### src/rtl/mem_arbiter.sv
// Two-port (instruction/data) arbiter in front of a single-cycle data memory; data port wins by default.
// Define MEM_ARB_ANTISTARVE_EN to build a starvation counter that forces an instruction grant.
module mem_arbiter #(
    parameter int ADDR_W       = 32,
    parameter int DATA_W       = 32,
    parameter int STARVE_LIMIT = 4
) (
    input  logic              clk,
    input  logic              rst,
    input  logic              i_req,
    input  logic [ADDR_W-1:0] i_addr,
    output logic              i_gnt,
    output logic              i_rvalid,
    output logic [DATA_W-1:0] i_rdata,
    input  logic              d_req,
    input  logic              d_we,
    input  logic [ADDR_W-1:0] d_addr,
    input  logic [DATA_W-1:0] d_wdata,
    output logic              d_gnt,
    output logic              d_rvalid,
    output logic [DATA_W-1:0] d_rdata,
    output logic [ADDR_W-1:0] mem_addr,
    output logic [DATA_W-1:0] mem_write_data,
    output logic              mem_memwrite,
    output logic              mem_memread,
    input  logic [DATA_W-1:0] mem_read_data
);

    if (STARVE_LIMIT < 1 || STARVE_LIMIT > 255) begin : g_limit_check
        $error("mem_arbiter: STARVE_LIMIT must be in 1..255");
    end

    logic              force_i;
    logic              cmd_valid_q, cmd_valid_d;
    logic              cmd_we_q, cmd_we_d;
    logic              owner_q, owner_d;          // 1 = data port
    logic [ADDR_W-1:0] mem_addr_q, mem_addr_d;
    logic [DATA_W-1:0] mem_wdata_q, mem_wdata_d;
    logic              i_rvalid_q, i_rvalid_d;
    logic              d_rvalid_q, d_rvalid_d;
    logic [DATA_W-1:0] i_rdata_q, i_rdata_d;
    logic [DATA_W-1:0] d_rdata_q, d_rdata_d;

`ifdef MEM_ARB_ANTISTARVE_EN
    logic [7:0] starve_cnt_q, starve_cnt_d;

    assign force_i = (starve_cnt_q == 8'(STARVE_LIMIT));

    always_comb begin
        starve_cnt_d = starve_cnt_q;
        if (!i_req || i_gnt) begin
            starve_cnt_d = '0;
        end else if (starve_cnt_q != 8'hFF) begin
            starve_cnt_d = starve_cnt_q + 8'd1;
        end
    end

    always_ff @(posedge clk) begin
        if (rst) begin
            starve_cnt_q <= '0;
        end else begin
            starve_cnt_q <= starve_cnt_d;
        end
    end
`else
    assign force_i = 1'b0;
`endif

    always_comb begin
        d_gnt = !rst && d_req && !force_i;
        i_gnt = !rst && i_req && (!d_req || force_i);
    end

    always_comb begin
        cmd_valid_d = i_gnt | d_gnt;
        cmd_we_d    = cmd_we_q;
        owner_d     = owner_q;
        mem_addr_d  = mem_addr_q;
        mem_wdata_d = mem_wdata_q;
        if (d_gnt) begin
            cmd_we_d    = d_we;
            owner_d     = 1'b1;
            mem_addr_d  = d_addr;
            mem_wdata_d = d_wdata;
        end else if (i_gnt) begin
            cmd_we_d   = 1'b0;
            owner_d    = 1'b0;
            mem_addr_d = i_addr;
        end
        // Read data is captured at the end of the cycle the command sits on mem_*.
        i_rvalid_d = cmd_valid_q && !owner_q;
        d_rvalid_d = cmd_valid_q && owner_q;
        i_rdata_d  = i_rvalid_d ? mem_read_data : i_rdata_q;
        d_rdata_d  = (d_rvalid_d && !cmd_we_q) ? mem_read_data : d_rdata_q;
    end

    always_ff @(posedge clk) begin
        if (rst) begin
            cmd_valid_q <= 1'b0;
            cmd_we_q    <= 1'b0;
            owner_q     <= 1'b0;
            mem_addr_q  <= '0;
            mem_wdata_q <= '0;
            i_rvalid_q  <= 1'b0;
            d_rvalid_q  <= 1'b0;
            i_rdata_q   <= '0;
            d_rdata_q   <= '0;
        end else begin
            cmd_valid_q <= cmd_valid_d;
            cmd_we_q    <= cmd_we_d;
            owner_q     <= owner_d;
            mem_addr_q  <= mem_addr_d;
            mem_wdata_q <= mem_wdata_d;
            i_rvalid_q  <= i_rvalid_d;
            d_rvalid_q  <= d_rvalid_d;
            i_rdata_q   <= i_rdata_d;
            d_rdata_q   <= d_rdata_d;
        end
    end

    assign mem_addr       = mem_addr_q;
    assign mem_write_data = mem_wdata_q;
    assign mem_memwrite   = cmd_valid_q && cmd_we_q;
    assign mem_memread    = cmd_valid_q && !cmd_we_q;
    assign i_rvalid       = i_rvalid_q;
    assign d_rvalid       = d_rvalid_q;
    assign i_rdata        = i_rdata_q;
    assign d_rdata        = d_rdata_q;

endmodule

### config.mk
export PLATFORM = ihp-sg13g2
export DESIGN_NAME = mem_arbiter
export DESIGN_NICKNAME = d
export VERILOG_FILES = /design/src/rtl/mem_arbiter.sv
export SDC_FILE = /design/constraint.sdc
export NUM_CORES = 1
export LEC_CHECK = 0
export BUFFER_PORTS_ARGS = -buffer_cell sg13g2_buf_2
export CORE_MARGIN = 20
export CORE_UTILIZATION = 54
export CTS_BUF_LIST = sg13g2_buf_16
export DETAILED_ROUTE_END_ITERATION = 8
export GPL_ROUTABILITY_DRIVEN = 0
export PLACE_DENSITY = 0.88
export SYNTH_ARGS = -nofsm -noshare
export SYNTH_HDL_FRONTEND = slang
export SYNTH_SLANG_ARGS = --single-unit
### constraint.sdc
create_clock -name clk -period 1.8 [get_ports clk]
set_input_delay 0.36 -clock clk [delete_from_list [all_inputs] [get_ports clk]]
set_output_delay 0.36 -clock clk [all_outputs]
set_load 0.005 [all_outputs]
### After elaboration in Yosys (flattened, before gate mapping)

Cells that the tools add are included.

* register bits: 133
* input port bits: 133
* output and inout port bits: 134
* logic and storage cells: 28

* muxes and demuxes: 5
* bitwise logic cells: 1
* reduce and logical (&&, ||, !) cells: 13

Operators with widths (count)
* 32-bit 2-to-1 mux: 2
* 1-bit logical AND: 8
* 1-bit zero test: 4
* 1-bit 2-to-1 mux: 3
* 2-bit nonzero test: 1
* 1-bit OR: 1

### Depth between registers and ports, before layout

Gate-level depths: netlist (run 1).

* depth after elaboration: 5
* mapped depth: 6
* depth with buffers taken out: 3

### Worst setup path after synthesis (run 1)

Ideal clock, no wire load.

* path type: input-to-output
* from: input d_req
* to: output i_gnt
* arrival time: 0.748 ns
* data required time: 1.440 ns
* slack: 0.692 ns
* cell stages on the path: 4
* path buffers: 3
* cells stage by stage: buf_2 > buf_4 > buf_2 > nor3_1

* longest elaborated chain between the ends: 2

Ends and longest elaborated chain
* start, declared: RTL line 15 `input logic d_req,`
* 1-bit zero test: RTL line 71 `i_gnt = !rst && i_req && (!d_req || force_i);`
* 1-bit logical AND: RTL line 71
* end, declared: RTL line 12 `output logic i_gnt,`

Every way passes these cells.

### Worst setup path after layout (run 1)

* from: register owner_q
* to: register d_rdata_q[11] (netlist: d_rdata[11])

* longest elaborated chain between the ends: 2

Ends and longest elaborated chain
* start, declared: RTL line 36 `logic owner_q, owner_d;`
* start signal, assigned: RTL line 111 `owner_q <= owner_d;`
* 1-bit logical AND: RTL line 92 `d_rvalid_d = cmd_valid_q && owner_q;`
* 1-bit logical AND: RTL line 94 `d_rdata_d = (d_rvalid_d && !cmd_we_q) ? mem_read_data : d_rdata_q;`
* end signal, assigned: RTL line 117 `d_rdata_q <= d_rdata_d;`
* end, declared: RTL line 42 `logic [DATA_W-1:0] d_rdata_q, d_rdata_d;`

Every way passes these cells.
A chain may end at the register's enable or synchronous reset.

==> results of run 1 <==
-- final timing paths --
kind                             from                             end  slack [ps]  depth (start not counted)
max reg2reg      owner_q$_SDFFE_PP0P_        d_rdata[11]$_SDFFE_PP0P_         530                          4
max              owner_q$_SDFFE_PP0P_        d_rdata[11]$_SDFFE_PP0P_         530                          4
min                        d_wdata[5]  mem_write_data[5]$_SDFFE_PP0P_         250                          3
min reg2reg  i_rdata[31]$_SDFFE_PP0P_        i_rdata[31]$_SDFFE_PP0P_         290                          2
-- registers in the layout (all words and copies together) (netlist names) --
signal          flops
cmd_valid_q         1
cmd_we_q            1
i_rdata            32
d_rdata            32
d_rvalid            1
mem_addr           32
mem_write_data     32
i_rvalid            1
owner_q             1
-- cell usage after synthesis --
| library cell | n |
|---|---|
| nand2b_1 | 8 |
| nor3_1 | 3 |
| buf_1 | 16 |
| dfrbpq_1 | 133 |
| o21ai_1 | 7 |
| inv_2 | 1 |
| and2_1 | 1 |
| mux2_1 | 64 |
| nor2_1 | 11 |
| nand2_1 | 178 |
| tiehi | 1 |
| buf_4 | 7 |
| nand3b_1 | 1 |
| buf_16 | 3 |
| a21oi_1 | 91 |
| buf_8 | 5 |
| inv_1 | 3 |
| buf_2 | 15 |
| nor2b_1 | 34 |
| a22oi_1 | 1 |
-- power by group through the flow --
stage / registers, mW / logic, mW / clock network [mW]
global route: 4.25 / 0.657 / 5.45
finish: 4.24 / 0.605 / 5.30
CTS: 4.24 / 0.591 / 5.30
floorplan: 4.25 / 0.299 / 0
detailed placement: 4.26 / 0.561 / 0
global placement: 4.25 / 0.549 / 0
-- stage by stage --
step / cells / setup WS, ps
floorplan: 715 / 692
global placement: 996 / 486
detailed placement: 996 / 438
CTS: 1050 / 474
global route: 1050 / 409
finish: 1050 / 527
-- per-layer routing --
layer,part of all wire [%],GRT usage (%)
Metal2,54,33.9
Metal3,42,18.6
Metal4,3.4,0.216
Metal5,0.0094,0
-- logic make-up after synthesis --
| kind of cell | after synthesis | share of synthesized area [%] |
|---|---|---|
| and+or+nand+nor | 236 | 16.4 |
| other | 1 | 0.0659 |
| DFF | 133 | 59.1 |
| muxes | 64 | 10.5 |
| AOI/OAI and AO/OA | 99 | 8.17 |
| buffers and inverters | 50 | 5.73 |
-- layout make-up --
| class | count | area (sq um) | area share [%] |
|---|---|---|---|
| Sequential cell | 133 | 6520 | 39.5 |
| Timing Repair Buffer | 327 | 2860 | 17.4 |
| Multi-Input combinational cell | 399 | 3860 | 23.4 |
| Clock inverter | 5 | 27.2 | 0.165 |
| Tie cell | 133 | 965 | 5.86 |
| Inverter | 4 | 23.6 | 0.143 |
| Clock buffer | 49 | 2220 | 13.5 |
-- critical path, cell delays in order, from the launching register on --
cell	delay, ps
dfrbpq_1	230
nand3b_1	310
buf_2	230
mux2_1	170
nor2b_1	170
==> impl_metrics.py, run 1 <==
metrics = {
    "status": {
        "outcome": "finished with violations",
        "violations": "fanout limit",
    },
    "final_layout": {
        "syn2layout_area_growth_pct": 49.6,
        "antenna_cells": 0,
        "post-route-cell-area_sq_um": 16500,
        "nets": 1180,
        "final_common_cell": "buf_2",
        "finalCoreUtilization_pct": 82.7,
        "layout.filler_cells": 649,
        "final_cell_mix": "buf_2, nand2_1, dfrbpq_1, tiehi, a21oi_1",
        "layout-drive-gt1-share_pct": 30.3,
    },
    "sta": {
        "period_needed_ps": 1270,
        "timing.final.hold_violations": 0,
        "finalSetupViolCount": 0,
        "timing_max_transition_violations_final": 0,
        "finalHoldWorstSlack_ps": 253,
        "fanout_violations": 1,
        "max_slew_margin_pct": 84.4,
        "max_clock_freq_mhz": 785,
        "final.setup.tns_ps": 0,
        "tightestPinTransition_ps": 390,
        "fin_crit_sh_pct": 70.7,
        "grt_setup_unrepaired": "false",
        "clock_skews_ps": 6.59,
    },
    "die": {
        "number_of_cell_rows": 37,
        "core_region_area_sq_um": 19900,
        "die_area_sq_um": 33400,
        "die_extent_in_x_microns": 183,
        "tapcell.inserted": 0,
        "die_h_microns": 183,
        "pin_count": 267,
        "initial_utilization_pct": 55.3,
    },
    "clock_network": {
        "postCtsResizedCells": 0,
        "clk_pin_slew_worst_paths_ps": 20,
        "cts.path.max_buffers": 3,
        "buffer_cell_driving_the_clock_tree_root": "buf_16",
        "cts_hold_buffers": 0,
        "clock_tree.htree_level_count": 5,
        "post-cts-setup-buffer-count": 0,
        "clock_sinks": 133,
        "cts_tree": "built",
        "cts_made_buffers": 49,
        "clock_latency_ps": 280,
    },
    "power_and_ir_drop": {
        "irDropWorstVdd_uv": 7440,
        "share_seq_of_total_power_pct": 41.8,
        "cellLeakagePower_nw": 383,
        "p_sw_share_pct": 17.0,
        "power_density_normalized_to_cell_area_nw_per_um2": 615,
        "power.share.combinational_pct": 6.0,
        "clkPwrFrac_pct": 52.2,
        "total_power_mw": 10.1,
        "power_switching_mw": 1.72,
        "cellInternalPower_mw": 8.42,
    },
    "setup_path": {
        "cp-start-kind": "flip-flop",
        "critical_path.max_fanout": 8,
        "critPathCaptureType": "flip-flop",
        "worstSetupPathType": "reg2reg",
        "worst-endpoint-arrival_ps": 1390,
        "worst-endpoint-required_ps": 1920,
    },
    "routing": {
        "detail_route.iter0.violations": 410,
        "routed_via_density": 5.44,
        "detailed_routing_iteration_count_for_the_pre_antenna_repair_pass": 4,
        "number_of_remaining_drc_errors": 0,
        "route.detailed.wl_per_inst_microns": 30.5,
        "metal3WireLength_mm": 13.6,
        "wl_metal4_mm": 1.08,
        "route.layer.metal2.wl_mm": 17.4,
        "vias": 5715,
        "routed_wire_length_mm": 32.1,
        "antenna_violating_nets_post_route": 0,
    },
    "yosys": {
        "number_of_warnings_issued_by_yosys": 1,
        "combined_area_of_all_synthesized_cells_sq_um": 11000,
        "synth.distinct_cells": 20,
        "netlist_top_cells_area": "dfrbpq_1, nand2_1, mux2_1, a21oi_1, nor2b_1",
        "yosys.area.top_type": "dfrbpq_1",
        "synth_seq_cells": 133,
        "synth_sequential_area_ratio_pct": 59.1,
        "post_synth_inst_count": 583,
        "syn_area_per_cell_sq_um": 18.9,
        "synth_top_cell_area_share_pct": 59.1,
    },
    "grt": {
        "grt_max_degree": 17,
        "grt_antenna_before_repair": 0,
        "grtUsageTotal_pct": 12.7,
        "first_global_vias": 5876,
        "grt.overflow.total": 0,
        "global_route_wire_length_before_repair_mm": 47.1,
    },
    "place": {
        "post-dp-hpwl_mm": 22.0,
        "port-buffer-count": 266,
        "cell_area_after_placement_sq_um": 14200,
    },
    "hold_path": {
        "min-delay-path-class": "in2reg",
    },
    "flow_run": {
        "max-cap-violations": 0,
    },
}
Note: power is estimated with default switching activity, not from simulation.
==> run 2: changes to the inputs <==
--- a/config.mk
+++ b/config.mk
@@ -5,13 +5,14 @@
 export SDC_FILE = /design/constraint.sdc
 export NUM_CORES = 1
 export LEC_CHECK = 0
+export ABC_AREA = 1
 export BUFFER_PORTS_ARGS = -buffer_cell sg13g2_buf_2
 export CORE_MARGIN = 20
-export CORE_UTILIZATION = 54
+export CORE_UTILIZATION = 51
 export CTS_BUF_LIST = sg13g2_buf_16
 export DETAILED_ROUTE_END_ITERATION = 8
 export GPL_ROUTABILITY_DRIVEN = 0
-export PLACE_DENSITY = 0.88
+export PLACE_DENSITY = 0.83
 export SYNTH_ARGS = -nofsm -noshare
 export SYNTH_HDL_FRONTEND = slang
 export SYNTH_SLANG_ARGS = --single-unit
==> constraint.sdc (replaced) <==
create_clock -name clk -period 1.3 [get_ports clk]
set_input_delay 0.26 -clock clk [delete_from_list [all_inputs] [get_ports clk]]
set_output_delay 0.26 -clock clk [all_outputs]
set_load 0.005 [all_outputs]
==> run 2 against run 1 <==
  * The flow still finishes with violations (fanout limit)
  * Clock power grew 38%
  * Core utilization shrank 5.2 points
  * Wire length shrank 0.63%
  * Die area grew 10%
  * Cell count grew 18%
  * Sequential power grew 41%
  * Synthesized cell count grew 30%
  * Via count grew 12%
  * Worst hold slack lost 120 ps
  * Clock skew grew 5.6 ps
  * Combinational power grew 70%
  * Global-route usage shrank 1.2 points
  * Highest routed layer is now Metal4
==> impl_metrics.py, run 2 <==
metrics = {
    "hold_path": {
        "min-delay-path-class": "in2reg",
    },
    "power_and_ir_drop": {
        "irDropWorstVdd_uv": 10100,
        "clkPwrFrac_pct": 51.0,
        "power_switching_mw": 2.52,
        "power.share.combinational_pct": 7.2,
        "cellLeakagePower_nw": 471,
        "power_density_normalized_to_cell_area_nw_per_um2": 826,
        "total_power_mw": 14.3,
        "cellInternalPower_mw": 11.8,
        "p_sw_share_pct": 17.6,
        "share_seq_of_total_power_pct": 41.9,
    },
    "yosys": {
        "synth.mux.area_fraction_pct": 0,
        "synth_top_cell_area_share_pct": 55.2,
        "post_synth_xor_area_fraction_pct": 0,
        "yosys.area.top_type": "dfrbpq_1",
        "combined_area_of_all_synthesized_cells_sq_um": 11800,
        "netlist_top_cells_area": "dfrbpq_1, nand2_1, a21oi_1, o21ai_1, nand3_1",
        "synth_comb_area_leader": "simple AND/OR/NAND/NOR gates",
        "synthMostInstantiatedCell": "nand2_1",
        "syn_area_per_cell_sq_um": 15.6,
        "synth_sequential_area_ratio_pct": 55.2,
        "postSynth.topFlopCell": "dfrbpq_1",
        "synth_seq_cells": 133,
        "synth.distinct_cells": 18,
        "number_of_warnings_issued_by_yosys": 1,
        "fraction_of_the_mapped_netlist_area_in_compound_gates_pct": 12.5,
        "top_cells_by_count_synth": "nand2_1, dfrbpq_1, inv_1",
        "yosys.area_share.simple_pct": 20.8,
        "post_synth_inst_count": 758,
    },
    "die": {
        "die_h_microns": 192,
        "core_region_area_sq_um": 22400,
        "initial_utilization_pct": 52.8,
        "pin_count": 267,
        "tapcell.inserted": 0,
        "die_extent_in_x_microns": 192,
        "number_of_cell_rows": 39,
        "die_area_sq_um": 36900,
    },
    "setup_path": {
        "max_stage_delay_ps": 200,
        "cp-start-kind": "flip-flop",
        "critPathCaptureType": "flip-flop",
        "critical_path.max_fanout": 7,
        "crit_slowest_cell": "dfrbpq_1",
        "cp_common_cell": "buf_1",
        "worst-endpoint-arrival_ps": 1320,
        "worstSetupPathType": "reg2reg",
        "worst-endpoint-required_ps": 1440,
        "cp_cell_sequence": "inv_1, nor2_1, buf_8, buf_1, buf_1, o21ai_1, a21oi_1",
    },
    "clock_network": {
        "clock_sinks": 133,
        "clk_pin_slew_worst_paths_ps": 20,
        "cts_hold_buffers": 0,
        "cts_made_buffers": 49,
        "clock_tree.htree_level_count": 5,
        "cts.path.max_buffers": 3,
        "cts_tree": "built",
        "buffer_cell_driving_the_clock_tree_root": "buf_16",
        "post-cts-setup-buffer-count": 0,
        "clock_latency_ps": 290,
        "postCtsResizedCells": 0,
    },
    "sta": {
        "max_slew_margin_pct": 85.7,
        "tightestPinTransition_ps": 358,
        "fin_crit_sh_pct": 90.5,
        "finalHoldWorstSlack_ps": 138,
        "max_clock_freq_mhz": 850,
        "period_needed_ps": 1180,
        "timing_max_transition_violations_final": 0,
        "fanout_violations": 1,
        "grt_setup_unrepaired": "false",
        "clock_skews_ps": 12.1,
        "final.setup.tns_ps": 0,
        "finalSetupViolCount": 0,
        "timing.final.hold_violations": 0,
    },
    "final_layout": {
        "final_common_cell": "buf_2",
        "syn2layout_area_growth_pct": 46.8,
        "post-route-cell-area_sq_um": 17300,
        "antenna_cells": 0,
        "final_cell_mix": "buf_2, nand2_1, dfrbpq_1, tiehi, inv_1",
        "layout-drive-gt1-share_pct": 29.2,
        "nets": 1371,
        "finalCoreUtilization_pct": 77.5,
    },
    "grt": {
        "grtUsagemetal2_pct": 29.3,
        "grtUsageTotal_pct": 11.5,
        "grt_max_degree": 17,
        "grt_antenna_before_repair": 0,
        "metal4_usage_pct": 0.573,
        "grt.overflow.total": 0,
        "global_route.usage.metal3_pct": 17.7,
        "gr-max-usage-layer": "Metal2",
        "global_route_wire_length_before_repair_mm": 47.4,
        "first_global_vias": 6446,
    },
    "place": {
        "post-dp-hpwl_mm": 23.8,
        "port-buffer-count": 266,
        "cell_area_after_placement_sq_um": 15100,
    },
    "routing": {
        "antenna_violating_nets_post_route": 0,
        "number_of_remaining_drc_errors": 0,
        "detailed_routing_iteration_count_for_the_pre_antenna_repair_pass": 4,
        "routed_wire_length_mm": 31.9,
        "routed_via_density": 5.16,
        "vias": 6405,
        "detail_route.iter0.violations": 422,
        "route.detailed.wl_per_inst_microns": 25.7,
    },
    "flow_run": {
        "max-cap-violations": 0,
    },
    "status": {
        "outcome": "finished with violations",
        "violations": "fanout limit",
    },
}
## run 2: cell types whose count changed after synthesis, moves of 13 or more
cell,before,now
inv_1,3,100
mux2_1,64,0
nand2_1,178,165
nand3_1,0,65
nor2_1,11,33
nor2_2,0,31
nor2b_1,34,5
o21ai_1,7,66
## run 2: layer usage
layer | share of wire (%) | up-vias | routed length, microns
Metal1 | - | 3336 | -
Metal2 | 52 | 2859 | 16700
Metal3 | 43 | 210 | 13800
Metal4 | 4.2 | 0 | 1340
Metal5 | 0 | - | 0
## run 2: path summary, 6_finish.rpt
kind,slack [ps],end,from,depth (start not counted)
setup / recovery,120,i_rdata[15]$_SDFFE_PP0P_,cmd_valid_q$_SDFF_PP0_,7
hold / removal,140,owner_q$_SDFFE_PP0P_,i_req,2
hold reg to reg,300,d_rdata[0]$_SDFFE_PP0P_,d_rdata[0]$_SDFFE_PP0P_,2
setup reg to reg,120,i_rdata[15]$_SDFFE_PP0P_,cmd_valid_q$_SDFF_PP0_,7
## run 2: cell families after synthesis
| family | Yosys count |
|---|---|
| AOI/OAI and AO/OA | 162 |
| buffers and inverters | 159 |
| DFF | 133 |
| other | 1 |
| and+or+nand+nor | 303 |
## run 2: stage by stage
| step | cells | setup slack (ps) |
|---|---|---|
| after floorplan | 890 | 373 |
| after global placement | 1187 | 153 |
| after detailed placement | 1187 | 76.5 |
| after CTS | 1241 | 139 |
| after global routing | 1241 | 55.8 |
| final | 1241 | 124 |
## run 2: power groups by stage
stage / Sequential (mW) / Clock [mW] / Combinational (mW)
floorplan: 6.00 / 0 / 0.532
global placement: 6.00 / 0 / 0.968
detailed placement: 6.01 / 0 / 0.990
CTS: 5.99 / 7.32 / 1.02
global route: 6.00 / 7.54 / 1.14
finish: 5.99 / 7.29 / 1.03
## run 2: worst max-delay path, delay by kind of cell (launching register included)
family          cells  cell delay, ps
compound gates      2             230
flops               1             200
simple gates        1             100
buf+inv             4             510
## run 2: cell type report
class / count / area [sq um]
Inverter: 102 / 581
Multi-Input combinational cell: 465 / 3920
Clock inverter: 5 / 27.2
Sequential cell: 133 / 6520
Timing Repair Buffer: 354 / 3090
Fill cell: 892 / 5040
Clock buffer: 49 / 2220
Tie cell: 133 / 965
==> run 3: changes to the inputs <==
--- a/config.mk
+++ b/config.mk
@@ -8,11 +8,11 @@
 export ABC_AREA = 1
 export BUFFER_PORTS_ARGS = -buffer_cell sg13g2_buf_2
 export CORE_MARGIN = 20
-export CORE_UTILIZATION = 51
-export CTS_BUF_LIST = sg13g2_buf_16
+export CORE_UTILIZATION = 52
+export CTS_BUF_LIST = sg13g2_buf_4
 export DETAILED_ROUTE_END_ITERATION = 8
 export GPL_ROUTABILITY_DRIVEN = 0
-export PLACE_DENSITY = 0.83
+export PLACE_DENSITY = 0.84
 export SYNTH_ARGS = -nofsm -noshare
 export SYNTH_HDL_FRONTEND = slang
 export SYNTH_SLANG_ARGS = --single-unit
==> run 3 against run 2 <==
  * The run still ends with fanout limit unresolved
  * Non-clock buffer count grew 33
  * First-iteration DRC count shrank 26%
  * Worst hold slack lost 110 ps
  * Die area shrank 1.5%
  * Final area shrank 6.3%
  * Via count shrank 2.2%
  * Critical path depth shrank 4
  * Sequential power shrank 0.7%
  * Fmax grew 5.1%
  * Combinational power is essentially flat
  * Sequential share of layout area grew 2.5 points
  * Sequential cell count is the same
==> impl_metrics.py, run 3 (synthesis results as in run 2) <==
metrics = {
    "setup_path": {
        "worst-endpoint-arrival_ps": 860,
        "max_stage_delay_ps": 200,
        "path_buf_inv": 2,
        "critPathCaptureType": "primary output",
        "cp_cell_sequence": "inv_1, nor2_1, buf_2",
        "worstSetupPathType": "reg2out",
        "crit_family": "flip-flops",
        "ff2ff_path_depth": 7,
        "reg2reg_setup_slack_ps": 230,
        "cp-start-kind": "flip-flop",
        "critical_path.max_fanout": 4,
        "rr_endpoint": "i_rdata[28]$_SDFFE_PP0P_",
        "worst_r2r_startpoint": "cmd_valid_q$_SDFF_PP0_",
        "worst-endpoint-required_ps": 1040,
        "crit_slowest_cell": "dfrbpq_1",
    },
    "final_layout": {
        "post-route-cell-area_sq_um": 16200,
        "layout-drive-gt1-share_pct": 28.3,
        "final_cell_mix": "buf_2, nand2_1, dfrbpq_1, tiehi, inv_1",
        "syn2layout_area_growth_pct": 37.6,
        "final_common_cell": "buf_2",
        "antenna_cells": 0,
        "seqCellArea_sq_um": 6520,
        "multi_input_area_sq_um": 3920,
        "nets": 1404,
        "layout.filler_cells": 1042,
    },
    "status": {
        "outcome": "finished with violations",
        "violations": "fanout limit",
    },
    "grt": {
        "grtUsageTotal_pct": 10.7,
        "first_global_vias": 6346,
        "grt_max_degree": 17,
        "grt_antenna_before_repair": 0,
        "global_route_wire_length_before_repair_mm": 43.8,
        "grt.overflow.total": 0,
    },
    "die": {
        "number_of_cell_rows": 39,
        "tapcell.inserted": 0,
        "pin_count": 267,
        "die_area_sq_um": 36300,
        "die_h_microns": 191,
        "initial_utilization_pct": 53.3,
        "core_region_area_sq_um": 22100,
        "die_extent_in_x_microns": 191,
    },
    "routing": {
        "antenna_violating_nets_post_route": 0,
        "routed_via_density": 4.92,
        "route.layer.metal2.wl_mm": 15.5,
        "detail_route.iter0.violations": 312,
        "metal3WireLength_mm": 13.1,
        "routed_wire_length_mm": 29.7,
        "vias": 6263,
        "detailed_routing_iteration_count_for_the_pre_antenna_repair_pass": 4,
        "route.detailed.wl_per_inst_microns": 23.3,
        "wl_metal4_mm": 1.13,
        "number_of_remaining_drc_errors": 0,
    },
    "sta": {
        "timing_max_transition_violations_final": 0,
        "grt_setup_unrepaired": "false",
        "timing.final.hold_violations": 0,
        "clock_skews_ps": 6.67,
        "max_slew_margin_pct": 84.5,
        "tightestPinTransition_ps": 388,
        "final.setup.tns_ps": 0,
        "max_clock_freq_mhz": 894,
        "fin_crit_sh_pct": 86.1,
        "period_needed_ps": 1120,
        "finalSetupViolCount": 0,
        "fanout_violations": 1,
    },
    "power_and_ir_drop": {
        "p_sw_share_pct": 18.5,
        "cellInternalPower_mw": 7.73,
        "power_switching_mw": 1.76,
        "power_density_normalized_to_cell_area_nw_per_um2": 584,
        "clkPwrFrac_pct": 26.2,
        "cellLeakagePower_nw": 470,
        "share_seq_of_total_power_pct": 62.8,
        "power.share.combinational_pct": 11.0,
        "irDropWorstVdd_uv": 11500,
    },
    "hold_path": {
        "whs_path_depth": 3,
        "min_from": "d_wdata[19]",
        "worst_min_delay_path_endpoint": "mem_write_data[19]$_SDFFE_PP0P_",
        "min-delay-path-class": "in2reg",
    },
    "clock_network": {
        "cts_made_buffers": 49,
        "clk_pin_slew_worst_paths_ps": 40,
        "cts.path.max_buffers": 3,
        "clock_sinks": 133,
        "post-cts-setup-buffer-count": 0,
        "clock_tree.htree_level_count": 5,
        "buffer_cell_driving_the_clock_tree_root": "buf_4",
        "clock_latency_ps": 390,
        "cts_tree": "built",
    },
    "place": {
        "port-buffer-count": 266,
        "post-dp-hpwl_mm": 23.4,
        "cell_area_after_placement_sq_um": 15200,
    },
    "flow_run": {
        "max-cap-violations": 0,
    },
}
[run 3: worst max-delay path by stage]
stage / start / to / slack [ps] / cells past startpoint
after floorplan: rst / mem_addr[9]$_SDFFE_PP0P_ / 370 / 10
after global placement: rst / mem_write_data[24]$_SDFFE_PP0P_ / 170 / 7
after detailed placement: rst / mem_write_data[1]$_SDFFE_PP0P_ / 130 / 7
after CTS: cmd_valid_q$_SDFF_PP0_ / mem_memread / 160 / 3
after global routing: cmd_valid_q$_SDFF_PP0_ / mem_memread / 90 / 3
final: cmd_valid_q$_SDFF_PP0_ / mem_memread / 180 / 3
[run 3: metal layers]
metal / GRT usage (%) / share of wire, % / vias to the layer above
Metal1: - / - / 3391
Metal2: 26.4 / 52 / 2734
Metal3: 17.0 / 44 / 138
Metal4: 0.445 / 3.8 / 0
Metal5: 0 / 0 / -
[run 3: repair_timing]
item                      CTS  global route
resized for setup           0             0
hold endpoints to repair    0            19
hold buffers                0            19
[run 3: layout make-up]
cell class	count	area share, %
Clock buffer	49	4.38
Clock inverter	5	0.168
Timing Repair Buffer	387	21.6
Multi-Input combinational cell	465	24.2
Inverter	102	3.58
Tie cell	133	5.95
Sequential cell	133	40.1
[run 3: metrics by stage]
stage / total power, mW / setup WS [ps] / instances / util (%) / hold slack (ps)
3_5_place_dp: 7.01 / 131 / 1201 / 68.6 / 295
3_3_place_gp: 6.98 / 169 / 1201 / 68.6 / 292
2_1_floorplan: 6.53 / 373 / 890 / - / 277
4_1_cts: 9.47 / 158 / 1255 / 71.9 / 0.672
5_1_grt: 9.85 / 88.1 / 1274 / 73.3 / 0.0506
6_report: 9.48 / 181 / 1274 / 73.3 / 32.4
[run 3: worst register-to-register path, delay by kind of cell (launching register included)]
family / cells / stage delay, ps
simple gates: 1 / 100
compound gates: 2 / 190
flops: 1 / 200
buf+inv: 4 / 450
[run 3: power by group through the flow]
stage / combinational (mW) / clock (mW) / sequential, mW
floorplan: 0.532 / 0 / 6.00
global placement: 0.975 / 0 / 6.00
detailed placement: 0.997 / 0 / 6.01
CTS: 1.00 / 2.51 / 5.95
global route: 1.17 / 2.71 / 5.97
finish: 1.04 / 2.49 / 5.95
